## src/rtl/uart_arq_link.sv

```systemverilog
// Serial link with a 32-bit framed transmitter and receiver (start, data LSB first, even parity,
// stop). A receive parity error raises a one-cycle retransmit request for the far-end transmitter.
module uart_arq_link #(
  parameter int unsigned size      = 32,
  parameter int unsigned MAX_RETRY = 3
) (
  input  logic            CLK_Baudin,
  input  logic            Rst,
  input  logic [size-1:0] DataIn,
  input  logic            NewData,
  input  logic            Flag_in,
  output logic            TransmittedSerialData,
  output logic            DoneTx,
  input  logic            SerialInputData,
  output logic [size-1:0] DataOut,
  output logic            DoneRx,
  output logic            Flag_Rx
);

  localparam int unsigned CW = (size > 1) ? $clog2(size) : 1;
  localparam int unsigned RW = (MAX_RETRY > 0) ? $clog2(MAX_RETRY + 1) : 1;

  typedef enum logic [2:0] {TxIdle, TxStart, TxData, TxParity, TxStop} tx_state_e;
  typedef enum logic [1:0] {RxIdle, RxData, RxParity, RxStop} rx_state_e;

  tx_state_e       r_tx_state, w_tx_state;
  logic [size-1:0] r_tx_word, w_tx_word;
  logic [CW-1:0]   r_tx_cnt, w_tx_cnt;
  logic [RW-1:0]   r_retry, w_retry;
  logic            r_flag, w_flag;
  logic            r_line, w_line;
  logic            r_done_tx, w_done_tx;

  rx_state_e       r_rx_state, w_rx_state;
  logic [size-1:0] r_rx_shift, w_rx_shift;
  logic [CW-1:0]   r_rx_cnt, w_rx_cnt;
  logic            r_perr, w_perr;
  logic [size-1:0] r_data_out, w_data_out;
  logic            r_done_rx, w_done_rx;
  logic            r_flag_rx, w_flag_rx;

  // The line register always holds the bit being driven for the state just entered.
  always_comb begin
    w_tx_state = r_tx_state;
    w_tx_word  = r_tx_word;
    w_tx_cnt   = r_tx_cnt;
    w_retry    = r_retry;
    w_flag     = r_flag;
    w_line     = r_line;
    w_done_tx  = 1'b0;
    case (r_tx_state)
      TxIdle: begin
        w_line = 1'b1;
        if (NewData) begin
          w_tx_word  = DataIn;
          w_line     = 1'b0;
          w_tx_state = TxStart;
        end
      end
      TxStart: begin
        w_line     = r_tx_word[0];
        w_tx_cnt   = '0;
        w_tx_state = TxData;
      end
      TxData: begin
        if (r_tx_cnt == CW'(size - 1)) begin
          w_line     = ^r_tx_word;
          w_tx_state = TxParity;
        end else begin
          w_tx_cnt = r_tx_cnt + CW'(1);
          w_line   = r_tx_word[w_tx_cnt];
        end
      end
      TxParity: begin
        if (Flag_in) w_flag = 1'b1;
        w_line     = 1'b1;
        w_tx_state = TxStop;
      end
      TxStop: begin
        // A request arriving on the final edge still counts, so the latch is bypassed here.
        if ((r_flag || Flag_in) && (r_retry < RW'(MAX_RETRY))) begin
          w_retry    = r_retry + RW'(1);
          w_flag     = 1'b0;
          w_line     = 1'b0;
          w_tx_state = TxStart;
        end else begin
          w_retry    = '0;
          w_flag     = 1'b0;
          w_line     = 1'b1;
          w_done_tx  = 1'b1;
          w_tx_state = TxIdle;
        end
      end
      default: begin
        w_line     = 1'b1;
        w_tx_state = TxIdle;
      end
    endcase
  end

  always_comb begin
    w_rx_state = r_rx_state;
    w_rx_shift = r_rx_shift;
    w_rx_cnt   = r_rx_cnt;
    w_perr     = r_perr;
    w_data_out = r_data_out;
    w_done_rx  = 1'b0;
    w_flag_rx  = 1'b0;
    case (r_rx_state)
      RxIdle: begin
        if (!SerialInputData) begin
          w_rx_cnt   = '0;
          w_rx_state = RxData;
        end
      end
      RxData: begin
        w_rx_shift = {SerialInputData, r_rx_shift[size-1:1]};
        if (r_rx_cnt == CW'(size - 1)) w_rx_state = RxParity;
        else                           w_rx_cnt   = r_rx_cnt + CW'(1);
      end
      RxParity: begin
        w_perr     = SerialInputData ^ (^r_rx_shift);
        w_flag_rx  = w_perr;
        w_rx_state = RxStop;
      end
      RxStop: begin
        if (SerialInputData && !r_perr) begin
          w_data_out = r_rx_shift;
          w_done_rx  = 1'b1;
        end
        w_rx_state = RxIdle;
      end
      default: w_rx_state = RxIdle;
    endcase
  end

  always_ff @(posedge CLK_Baudin) begin
    if (Rst) begin
      r_tx_state <= TxIdle;
      r_tx_word  <= '0;
      r_tx_cnt   <= '0;
      r_retry    <= '0;
      r_flag     <= 1'b0;
      r_line     <= 1'b1;
      r_done_tx  <= 1'b0;
      r_rx_state <= RxIdle;
      r_rx_shift <= '0;
      r_rx_cnt   <= '0;
      r_perr     <= 1'b0;
      r_data_out <= '0;
      r_done_rx  <= 1'b0;
      r_flag_rx  <= 1'b0;
    end else begin
      r_tx_state <= w_tx_state;
      r_tx_word  <= w_tx_word;
      r_tx_cnt   <= w_tx_cnt;
      r_retry    <= w_retry;
      r_flag     <= w_flag;
      r_line     <= w_line;
      r_done_tx  <= w_done_tx;
      r_rx_state <= w_rx_state;
      r_rx_shift <= w_rx_shift;
      r_rx_cnt   <= w_rx_cnt;
      r_perr     <= w_perr;
      r_data_out <= w_data_out;
      r_done_rx  <= w_done_rx;
      r_flag_rx  <= w_flag_rx;
    end
  end

  assign TransmittedSerialData = r_line;
  assign DoneTx                = r_done_tx;
  assign DataOut               = r_data_out;
  assign DoneRx                = r_done_rx;
  assign Flag_Rx               = r_flag_rx;

endmodule

```

## config.mk

```make
export PLATFORM = ihp-sg13g2
export DESIGN_NAME = uart_arq_link
export DESIGN_NICKNAME = d
export VERILOG_FILES = /design/src/rtl/uart_arq_link.sv
export SDC_FILE = /design/constraint.sdc
export NUM_CORES = 1
export LEC_CHECK = 0
export ABC_AREA = 1
export BUFFER_PORTS_ARGS = -buffer_cell sg13g2_buf_1
export CORE_MARGIN = 20
export CORE_UTILIZATION = 30
export DETAILED_ROUTE_END_ITERATION = 10
export PLACE_DENSITY = 0.46
export SYNTH_ARGS = -nofsm -noshare
export SYNTH_HDL_FRONTEND = slang
export SYNTH_SLANG_ARGS = --single-unit
```

## constraint.sdc

```tcl
create_clock -name CLK_Baudin -period 1.55 [get_ports CLK_Baudin]
set_clock_uncertainty 0.1 [all_clocks]
set_input_delay 0.155 -clock CLK_Baudin [delete_from_list [all_inputs] [get_ports CLK_Baudin]]
set_output_delay 0.155 -clock CLK_Baudin [all_outputs]
set_load 0.05 [all_outputs]
```

### Word-level counts from Yosys, hierarchy flattened

Index checks and enable logic that the tools add are counted.

| word-level totals | value |
|---|---|
| register bits | 119 |
| word-level logic and storage cells | 82 |
| output and inout port bits | 36 |

| operators by class | value |
|---|---|
| order comparisons | 2 |
| $add $sub $neg | 3 |
| muxes and demuxes | 22 |
| bitwise logic cells | 4 |
| reductions and logical operators | 21 |
| equal/unequal tests | 16 |

Operator list:

| kind | number |
|---|---|
| $reduce_xor A32 Y1 | 2 |
| $pmux W5 S2 | 2 |
| $mux W5 | 3 |
| $pmux W3 S5 | 1 |
| $ne A2 B2 Y1 const B | 7 |
| $reduce_and A2 Y1 | 6 |
| $add A5 B1 Y5 const B | 2 |
| $eq A5 B5 Y1 const B | 2 |
| $pmux W2 S4 | 1 |
| $mux W1 | 7 |
| $eq A3 B2 Y1 const B | 2 |
| $lt A5 B6 Y1 const B | 1 |
| $mux W2 | 3 |
| $mux W3 | 2 |
| $reduce_bool A2 Y1 | 3 |
| $reduce_or A2 Y1 | 3 |
| $bmux W1 S5 | 1 |
| $eq A2 B2 Y1 const B | 2 |
| $pmux W1 S4 | 1 |
| $eq A3 B1 Y1 const B | 1 |
| $eq A3 B3 Y1 const B | 1 |
| $logic_not A3 Y1 | 1 |
| $not A1 Y1 | 3 |
| $reduce_and A3 Y1 | 1 |
| other kinds (9) | 10 |

### Logic depth before layout (Yosys ltp)

Gate-level depths: netlist of the first run.

| logic depth | value |
|---|---|
| depth in word-level cells | 5 |
| gate-level depth with buffers | 14 |

### Worst setup path before layout of the first run

OpenSTA, ideal clock, no wires.

| timing path | value |
|---|---|
| path kind | reg-to-reg |
| from | reg r_tx_cnt[1] |
| to | reg r_line (netlist: TransmittedSerialData) |
| slack | 423 ps |
| path buffers | 1 |
| arrival | 909 ps |
| cell stages (with the launch flop) | 10 |
| required time | 1331 ps |
| cells stage by stage | dfrbpq_1 > buf_8 > nand2_2 > nor2_2 > xor2_1 > nand3b_1 > nand3b_1 > nor2b_1 > nor2b_2 > nand2_2 |

| on the way | value |
|---|---|
| cells in the longest elaborated chain, start to end | 5 |
| elaborated cells on any way between the ends | 6 |
| those cells by class | add/sub (1); eq/ne (1); mux (4) |

RTL lines:

| item | RTL line | source |
|---|---|---|
| from (decl) | 28 | `logic [CW-1:0] r_tx_cnt, w_tx_cnt;` |
| from (signal assigned) | 156 | `r_tx_cnt <= w_tx_cnt;` |
| $add A5 B1 Y5 | 70 | `w_tx_cnt = r_tx_cnt + CW'(1);` |
| $bmux W1 S5 | 71 | `w_line = r_tx_word[w_tx_cnt];` |
| $mux W1 (implied by the code) | 71 |  |
| $mux W1 (*) | 66 | `if (r_tx_cnt == CW'(size - 1)) begin` |
| $pmux W1 S4 (*) | 51 | `case (r_tx_state)` |
| to (signal assigned) | 159 | `r_line <= w_line;` |
| to (decl) | 31 | `logic r_line, w_line;` |

Every way passes the cells marked *; elsewhere a longest branch is shown, timed or not. The select of a mux whose other input is x is not followed.
A chain may end at the register's enable or synchronous reset.

### Worst setup path in the final report of the first run

Same ends and word-level chain as after synthesis.

==> flow_metrics.py, run 1 <==
metrics = {
    "outcome": {
        "status": "complete, but fails checks",
        "violations": "fanout limit",
    },
    "floorplanning": {
        "coreArea_um2": 34900,
        "taps": 0,
        "ios": 73,
        "die_area_um2": 52500,
        "rows": 49,
        "fp.dieW_um": 229,
        "die_h_um": 229,
        "initial_core_util_pct": 30.7,
    },
    "synthesis": {
        "ys_seq_area_share_pct": 54.3,
        "synth-seq-cells": 119,
        "synth_top_area_share_pct": 54.3,
        "synth.avg_cell_area_um2": 15.9,
        "synth_cell_types": 28,
        "synthCells": 676,
        "yosysTopAreaCell": "dfrbpq_1",
        "synthFlopType": "dfrbpq_1",
        "yosys.cell_count.top_type": "dfrbpq_1",
        "synth_area_um2": 10700,
        "synthTopCellsByArea": "dfrbpq_1, a21oi_1, o21ai_1, xnor2_1, inv_1",
        "synth_warnings": 1,
        "ys_top_cells_by_count": "dfrbpq_1, inv_1, a21oi_1, o21ai_1, xnor2_1",
    },
    "global_routing": {
        "grt_pass1_wl_um": 32200,
        "grt_max_degree": 17,
        "grtUsageTotal_pct": 5.36,
        "overflow": 0,
        "antenna_found_initial": 0,
        "grt_pass1_vias": 5154,
    },
    "finish": {
        "fill_cells": 2204,
        "multi_input_area_um2": 3970,
        "drive_gt1_share_pct": 7.57,
        "utilization_pct": 41.3,
        "nNetsFinal": 1008,
        "antenna_cells": 0,
        "area_delta_synth_final_pct": 34.4,
        "layout.area.seq_um2": 5830,
    },
    "critical_path": {
        "worstPathRequired_ns": 1.70,
        "cp-start-kind": "flop",
        "crit_type": "reg2reg",
        "cp_max_fo": 6,
        "cp.arrival_ns": 1.41,
        "cp-end-kind": "flop",
    },
    "routing": {
        "via_count": 4836,
        "wl_per_cell_um": 20.8,
        "drtPass1Iterations": 4,
        "viasPerCell": 4.94,
        "drt_first_iter_violations": 126,
        "drc_errors": 0,
        "antenna_left": 0,
        "wirelength_um": 20300,
    },
    "power": {
        "power_density_nw_per_um2": 721,
        "ir_drop_mv": 26.2,
        "p_leak_nw": 1360,
    },
    "clocking": {
        "ctsResizeCount": 0,
        "cts-root-buf": "buf_8",
        "clockBufferDepth": 3,
        "clock-sinks": 119,
        "clock_latency_ns": 0.37,
        "htreeDepth": 5,
        "cts_tree": "built",
        "post-cts-setup-buffers": 0,
        "clkTransAtPathRegs_ns": 0.02,
        "cts_buffers": 49,
    },
    "timing": {
        "slew_headroom_pct": 89.9,
        "setup_viol": 0,
        "rsz0062_at_grt": "false",
        "drv_fanout": 1,
        "drv_slew": 0,
        "fin_tns_setup_ns": 0,
        "fmax_mhz": 794,
        "finalCritPeriodShare_pct": 81.2,
        "hold_viol": 0,
        "worst_slew_pin_slew_ns": 0.253,
        "layout_min_cycle_time_ns": 1.26,
    },
    "job": {
        "maxCapViolations": 0,
    },
    "placement": {
        "gp_congestion": 0.488,
        "port_buffers": 72,
        "dp_hpwl_um": 15500,
    },
    "min_path": {
        "hold_path.class": "in2reg",
    },
}
==> layout make-up <==
class	instances	share of cell area (%)
Clock buffer	49	10.4
Inverter	112	4.24
Multi-Input combinational cell	407	27.5
Clock inverter	9	0.340
Timing Repair Buffer	163	11.0
Tie cell	119	5.99
Sequential cell	119	40.4
==> logic make-up after synthesis <==
logic type,count (synthesis),synth area share (%)
AOI/OAI and AO/OA,228,19.5
xor gates and xnor gates,60,8.12
buffers and inverters,149,8.59
DFF,119,54.3
other,1,0.0677
and+or+nand+nor,119,9.35
==> critical path, stage by stage (launching register included) <==
cell and delay (ns):
dfrbpq_1 0.24, nand2_2 0.10, nor2_2 0.10, xor2_1 0.22
nand3b_1 0.12, nand3b_1 0.09, nor2b_1 0.09, nor2b_2 0.05
nand2_2 0.04
==> metal layers <==
| metal | track usage (%) | share of wire (%) | routed length (um) |
|---|---|---|---|
| Metal2 | 13.9 | 58 | 11900 |
| Metal3 | 8.13 | 41 | 8350 |
| Metal4 | 0 | 0.48 | 98 |
| Metal5 | 0 | 0 | 0 |
==> metrics by stage <==
stage	cell area [um2]	hold WS (ns)	instances	setup WS [ns]	power, mW
after floorplan	11600	0.164	794	0.423	5.74
after global placement	12300	0.175	886	0.300	6.11
after detailed placement	12300	0.178	886	0.290	6.10
after CTS	14400	0.00824	978	0.284	10.5
after global routing	14400	0.0197	978	0.152	10.8
final	14400	0.00919	978	0.291	10.4
==> path summary, 6_finish.rpt <==
| path | end | slack (ns) | from | depth (start not counted) |
|---|---|---|---|---|
| worst max-delay path | TransmittedSerialData$_SDFF_PP1_ | 0.29 | r_tx_cnt[1]$_SDFFE_PP0P_ | 8 |
| worst min-delay path | r_flag$_SDFFE_PP0P_ | 0.009 | Rst | 3 |
| worst max register to register | TransmittedSerialData$_SDFF_PP1_ | 0.29 | r_tx_cnt[1]$_SDFFE_PP0P_ | 8 |
| worst min register to register | DataOut[0]$_SDFFE_PP0P_ | 0.18 | DataOut[0]$_SDFFE_PP0P_ | 2 |
==> sequential cells by signal (all words and copies together) (netlist names) <==
name,count
r_flag,1
r_tx_cnt,5
r_tx_state,3
DataOut,32
DoneTx,1
r_rx_shift,32
r_rx_state,2
r_retry,2
r_perr,1
TransmittedSerialData,1
DoneRx,1
Flag_Rx,1
r_rx_cnt,5
r_tx_word,32
==> report_power, final <==
| group | internal, mW | switching, mW |
|---|---|---|
| clock | 3.07 | 1.21 |
| sequential | 4.54 | 0.171 |
| combinational | 0.610 | 0.789 |
| total | 8.22 | 2.17 |
==> placed cells by master, fill, tap and decap left out <==
cell / netlist / layout
nand3b_1: 3 / 3
dfrbpq_1: 119 / 119
buf_4: 0 / 2
inv_2: 1 / 1
nand3_1: 21 / 21
nor2_2: 3 / 3
tiehi: 1 / 119
nor2b_1: 4 / 4
nand2b_1: 2 / 2
or2_1: 1 / 1
nand2_2: 3 / 3
nor4_1: 3 / 3
a22oi_1: 12 / 12
nor2b_2: 1 / 1
nor2_1: 27 / 27
buf_16: 0 / 16
o21ai_1: 107 / 107
buf_1: 30 / 114
xnor2_1: 49 / 49
nand4_1: 1 / 1
nor3_1: 8 / 8
a21o_1: 1 / 1
nand2b_2: 1 / 1
xor2_1: 11 / 11
dlygate4sd3_1: 0 / 34
inv_1: 111 / 120
a21oi_1: 108 / 108
nand2_1: 40 / 40
nor3_2: 1 / 1
buf_2: 5 / 9
buf_8: 2 / 37
==> repair_timing <==
action | 4_1_cts | 5_1_grt
hold buffers | 34 | 0
setup endpoints to repair | 0 | 0
endpoints found under the hold margin | 34 | 0
(Power assumes the default switching activity.)
==> inputs of run 2 (changes only) <==
- clock period: 1.55 -> 1.2 ns (I/O delays scaled with it)
==> flow_metrics.py, run 2 (same netlist as run 1, synthesis figures left out) <==
metrics = {
    "outcome": {
        "status": "complete, but fails checks",
        "violations": "fanout limit, setup timing",
    },
    "timing": {
        "fin_tns_setup_ns": -0.0202,
        "finalCritPeriodShare_pct": 102,
        "setup_ws_ns": -0.0202,
        "slew_headroom_pct": 90.0,
        "drv_fanout": 1,
        "rsz0062_at_grt": "true",
        "worst_slew_pin_slew_ns": 0.251,
        "layout_min_cycle_time_ns": 1.22,
        "drv_slew": 0,
        "setup_viol": 1,
        "fmax_mhz": 820,
        "hold_viol": 0,
    },
    "finish": {
        "final_common_cell": "buf_1",
        "utilization_pct": 43.5,
        "final_cell_mix": "buf_1, tiehi, inv_1",
        "multi_input_area_um2": 4010,
        "drive_gt1_share_pct": 10.6,
        "antenna_cells": 0,
        "nNetsFinal": 1093,
        "area_delta_synth_final_pct": 41.6,
        "fill_cells": 2204,
        "layout.area.seq_um2": 5860,
    },
    "routing": {
        "drc_errors": 0,
        "wl_per_cell_um": 20.1,
        "wirelength_um": 21400,
        "via_count": 5113,
        "drt_first_iter_violations": 155,
        "antenna_left": 0,
        "viasPerCell": 4.81,
        "drtPass1Iterations": 4,
    },
    "power": {
        "power_density_nw_per_um2": 897,
        "ir_drop_mv": 23.3,
        "internal_power_mw": 10.8,
        "clock_power_share_pct": 40.7,
        "power_mw": 13.6,
        "pwr-share-comb_pct": 15.1,
        "p_leak_nw": 1310,
        "seqPwrFrac_pct": 44.2,
        "switching_share_pct": 21.0,
        "power.switching_mw": 2.86,
    },
    "critical_path": {
        "r2r-end": "TransmittedSerialData$_SDFF_PP1_",
        "path_buf_inv": 0,
        "r2r_cells": 8,
        "cp-start-kind": "flop",
        "startpoint": "r_tx_cnt[0]$_SDFFE_PP0P_",
        "worstPathRequired_ns": 1.35,
        "cp_cell_sequence": "nand2_2, nor2_2, xor2_1, nand3b_1, nand3b_1, nor2b_2, nor2b_2, nand2_2",
        "cp-end-kind": "flop",
        "crit_end": "TransmittedSerialData$_SDFF_PP1_",
        "cp_max_fo": 6,
        "crit_slowest_cell": "xor2_1",
        "ff2ff_setup_slack_ns": -0.02,
        "crit_cells": 8,
        "cpPeakStageDelay_ns": 0.22,
        "cpLargestDelayFamily": "simple AND/OR/NAND/NOR gates",
        "rr_startpoint": "r_tx_cnt[0]$_SDFFE_PP0P_",
        "crit_type": "reg2reg",
        "cp.arrival_ns": 1.37,
    },
    "clocking": {
        "cts_buffers": 49,
        "cts-root-buf": "buf_8",
        "htreeDepth": 5,
        "cts_tree": "built",
        "clkTransAtPathRegs_ns": 0.03,
        "clock_latency_ns": 0.37,
        "clock-sinks": 119,
        "clockBufferDepth": 3,
    },
    "global_routing": {
        "grt_pass1_vias": 5460,
        "grt_max_degree": 17,
        "grtUsageTotal_pct": 5.60,
        "overflow": 0,
        "antenna_found_initial": 0,
        "grt_pass1_wl_um": 33800,
    },
    "placement": {
        "dp_hpwl_um": 16200,
        "port_buffers": 72,
        "gp_congestion": 0.488,
        "dpl_worst_slack_ns": -0.0435,
    },
    "floorplanning": {
        "initial_core_util_pct": 30.7,
        "die_h_um": 229,
        "fp.dieW_um": 229,
        "rows": 49,
        "taps": 0,
        "die_area_um2": 52500,
        "ios": 73,
        "coreArea_um2": 34900,
    },
    "job": {
        "maxCapViolations": 0,
    },
    "min_path": {
        "hold_path.class": "reg2reg",
    },
}
==> run 2: cell count changes in the layout (fill, tap and decap cells not counted), sizes merged <==
| cell | change |
|---|---|
| dlygate4sd3 | +3 |
| buf | +82 |
==> run 2: stage by stage <==
stage | hold slack, ns | std cells | area, um2
5_1_grt | 0.200 | 1063 | 15200
4_1_cts | 0.183 | 1052 | 15000
3_5_place_dp | 0.177 | 955 | 12800
6_report | 0.180 | 1063 | 15200
3_3_place_gp | 0.174 | 955 | 12800
2_1_floorplan | 0.141 | 794 | 11600
==> run 2: cell type report <==
class	count	share of cell area, %
Timing Repair Buffer	248	15.1
Inverter	112	4.06
Sequential cell	119	38.6
Clock buffer	49	9.91
Clock inverter	9	0.323
Multi-Input combinational cell	407	26.4
Tie cell	119	5.69
==> run 2: worst min path at each step <==
stage	slack (ns)	depth (start not counted)	from	endpoint
2_1_floorplan	0.14	2	Flag_in	r_flag$_SDFFE_PP0P_
3_3_place_gp	0.17	2	DataOut[4]$_SDFFE_PP0P_	DataOut[4]$_SDFFE_PP0P_
3_5_place_dp	0.18	2	DataOut[3]$_SDFFE_PP0P_	DataOut[3]$_SDFFE_PP0P_
4_1_cts	0.18	2	DataOut[3]$_SDFFE_PP0P_	DataOut[3]$_SDFFE_PP0P_
5_1_grt	0.20	2	DataOut[3]$_SDFFE_PP0P_	DataOut[3]$_SDFFE_PP0P_
6_report	0.18	2	DataOut[3]$_SDFFE_PP0P_	DataOut[3]$_SDFFE_PP0P_
==> run 2: worst reg2reg max path, stage by stage (launching register included) <==
cell      delay (ns)
dfrbpq_2        0.21
nand2_2         0.09
nor2_2          0.09
xor2_1          0.22
nand3b_1        0.13
nand3b_1        0.09
nor2b_2         0.10
nor2b_2         0.05
nand2_2         0.04
==> run 2: power groups by stage <==
stage | combinational, mW | clock (mW) | sequential, mW
after global placement | 1.94 | 0 | 6.05
after global routing | 2.32 | 5.89 | 6.05
after detailed placement | 1.92 | 0 | 6.05
after floorplan | 1.30 | 0 | 6.12
after CTS | 2.02 | 5.66 | 6.02
final | 2.05 | 5.55 | 6.03
==> run 2: timing repair <==
action	4_1_cts	5_1_grt
pin swaps	2	30
setup buffers	2	13
endpoints found under the hold margin	39	0
hold buffers	37	0
setup endpoints to repair	6	64
resized for setup	3	46
==> run 2: routing by layer <==
layer / vias to the layer above / wire, um / GRT usage [%]
Metal1: 2953 / - / -
Metal2: 2148 / 12500 / 14.3
Metal3: 12 / 8820 / 8.70
Metal4: 0 / 55 / 0
Metal5: - / 0 / 0
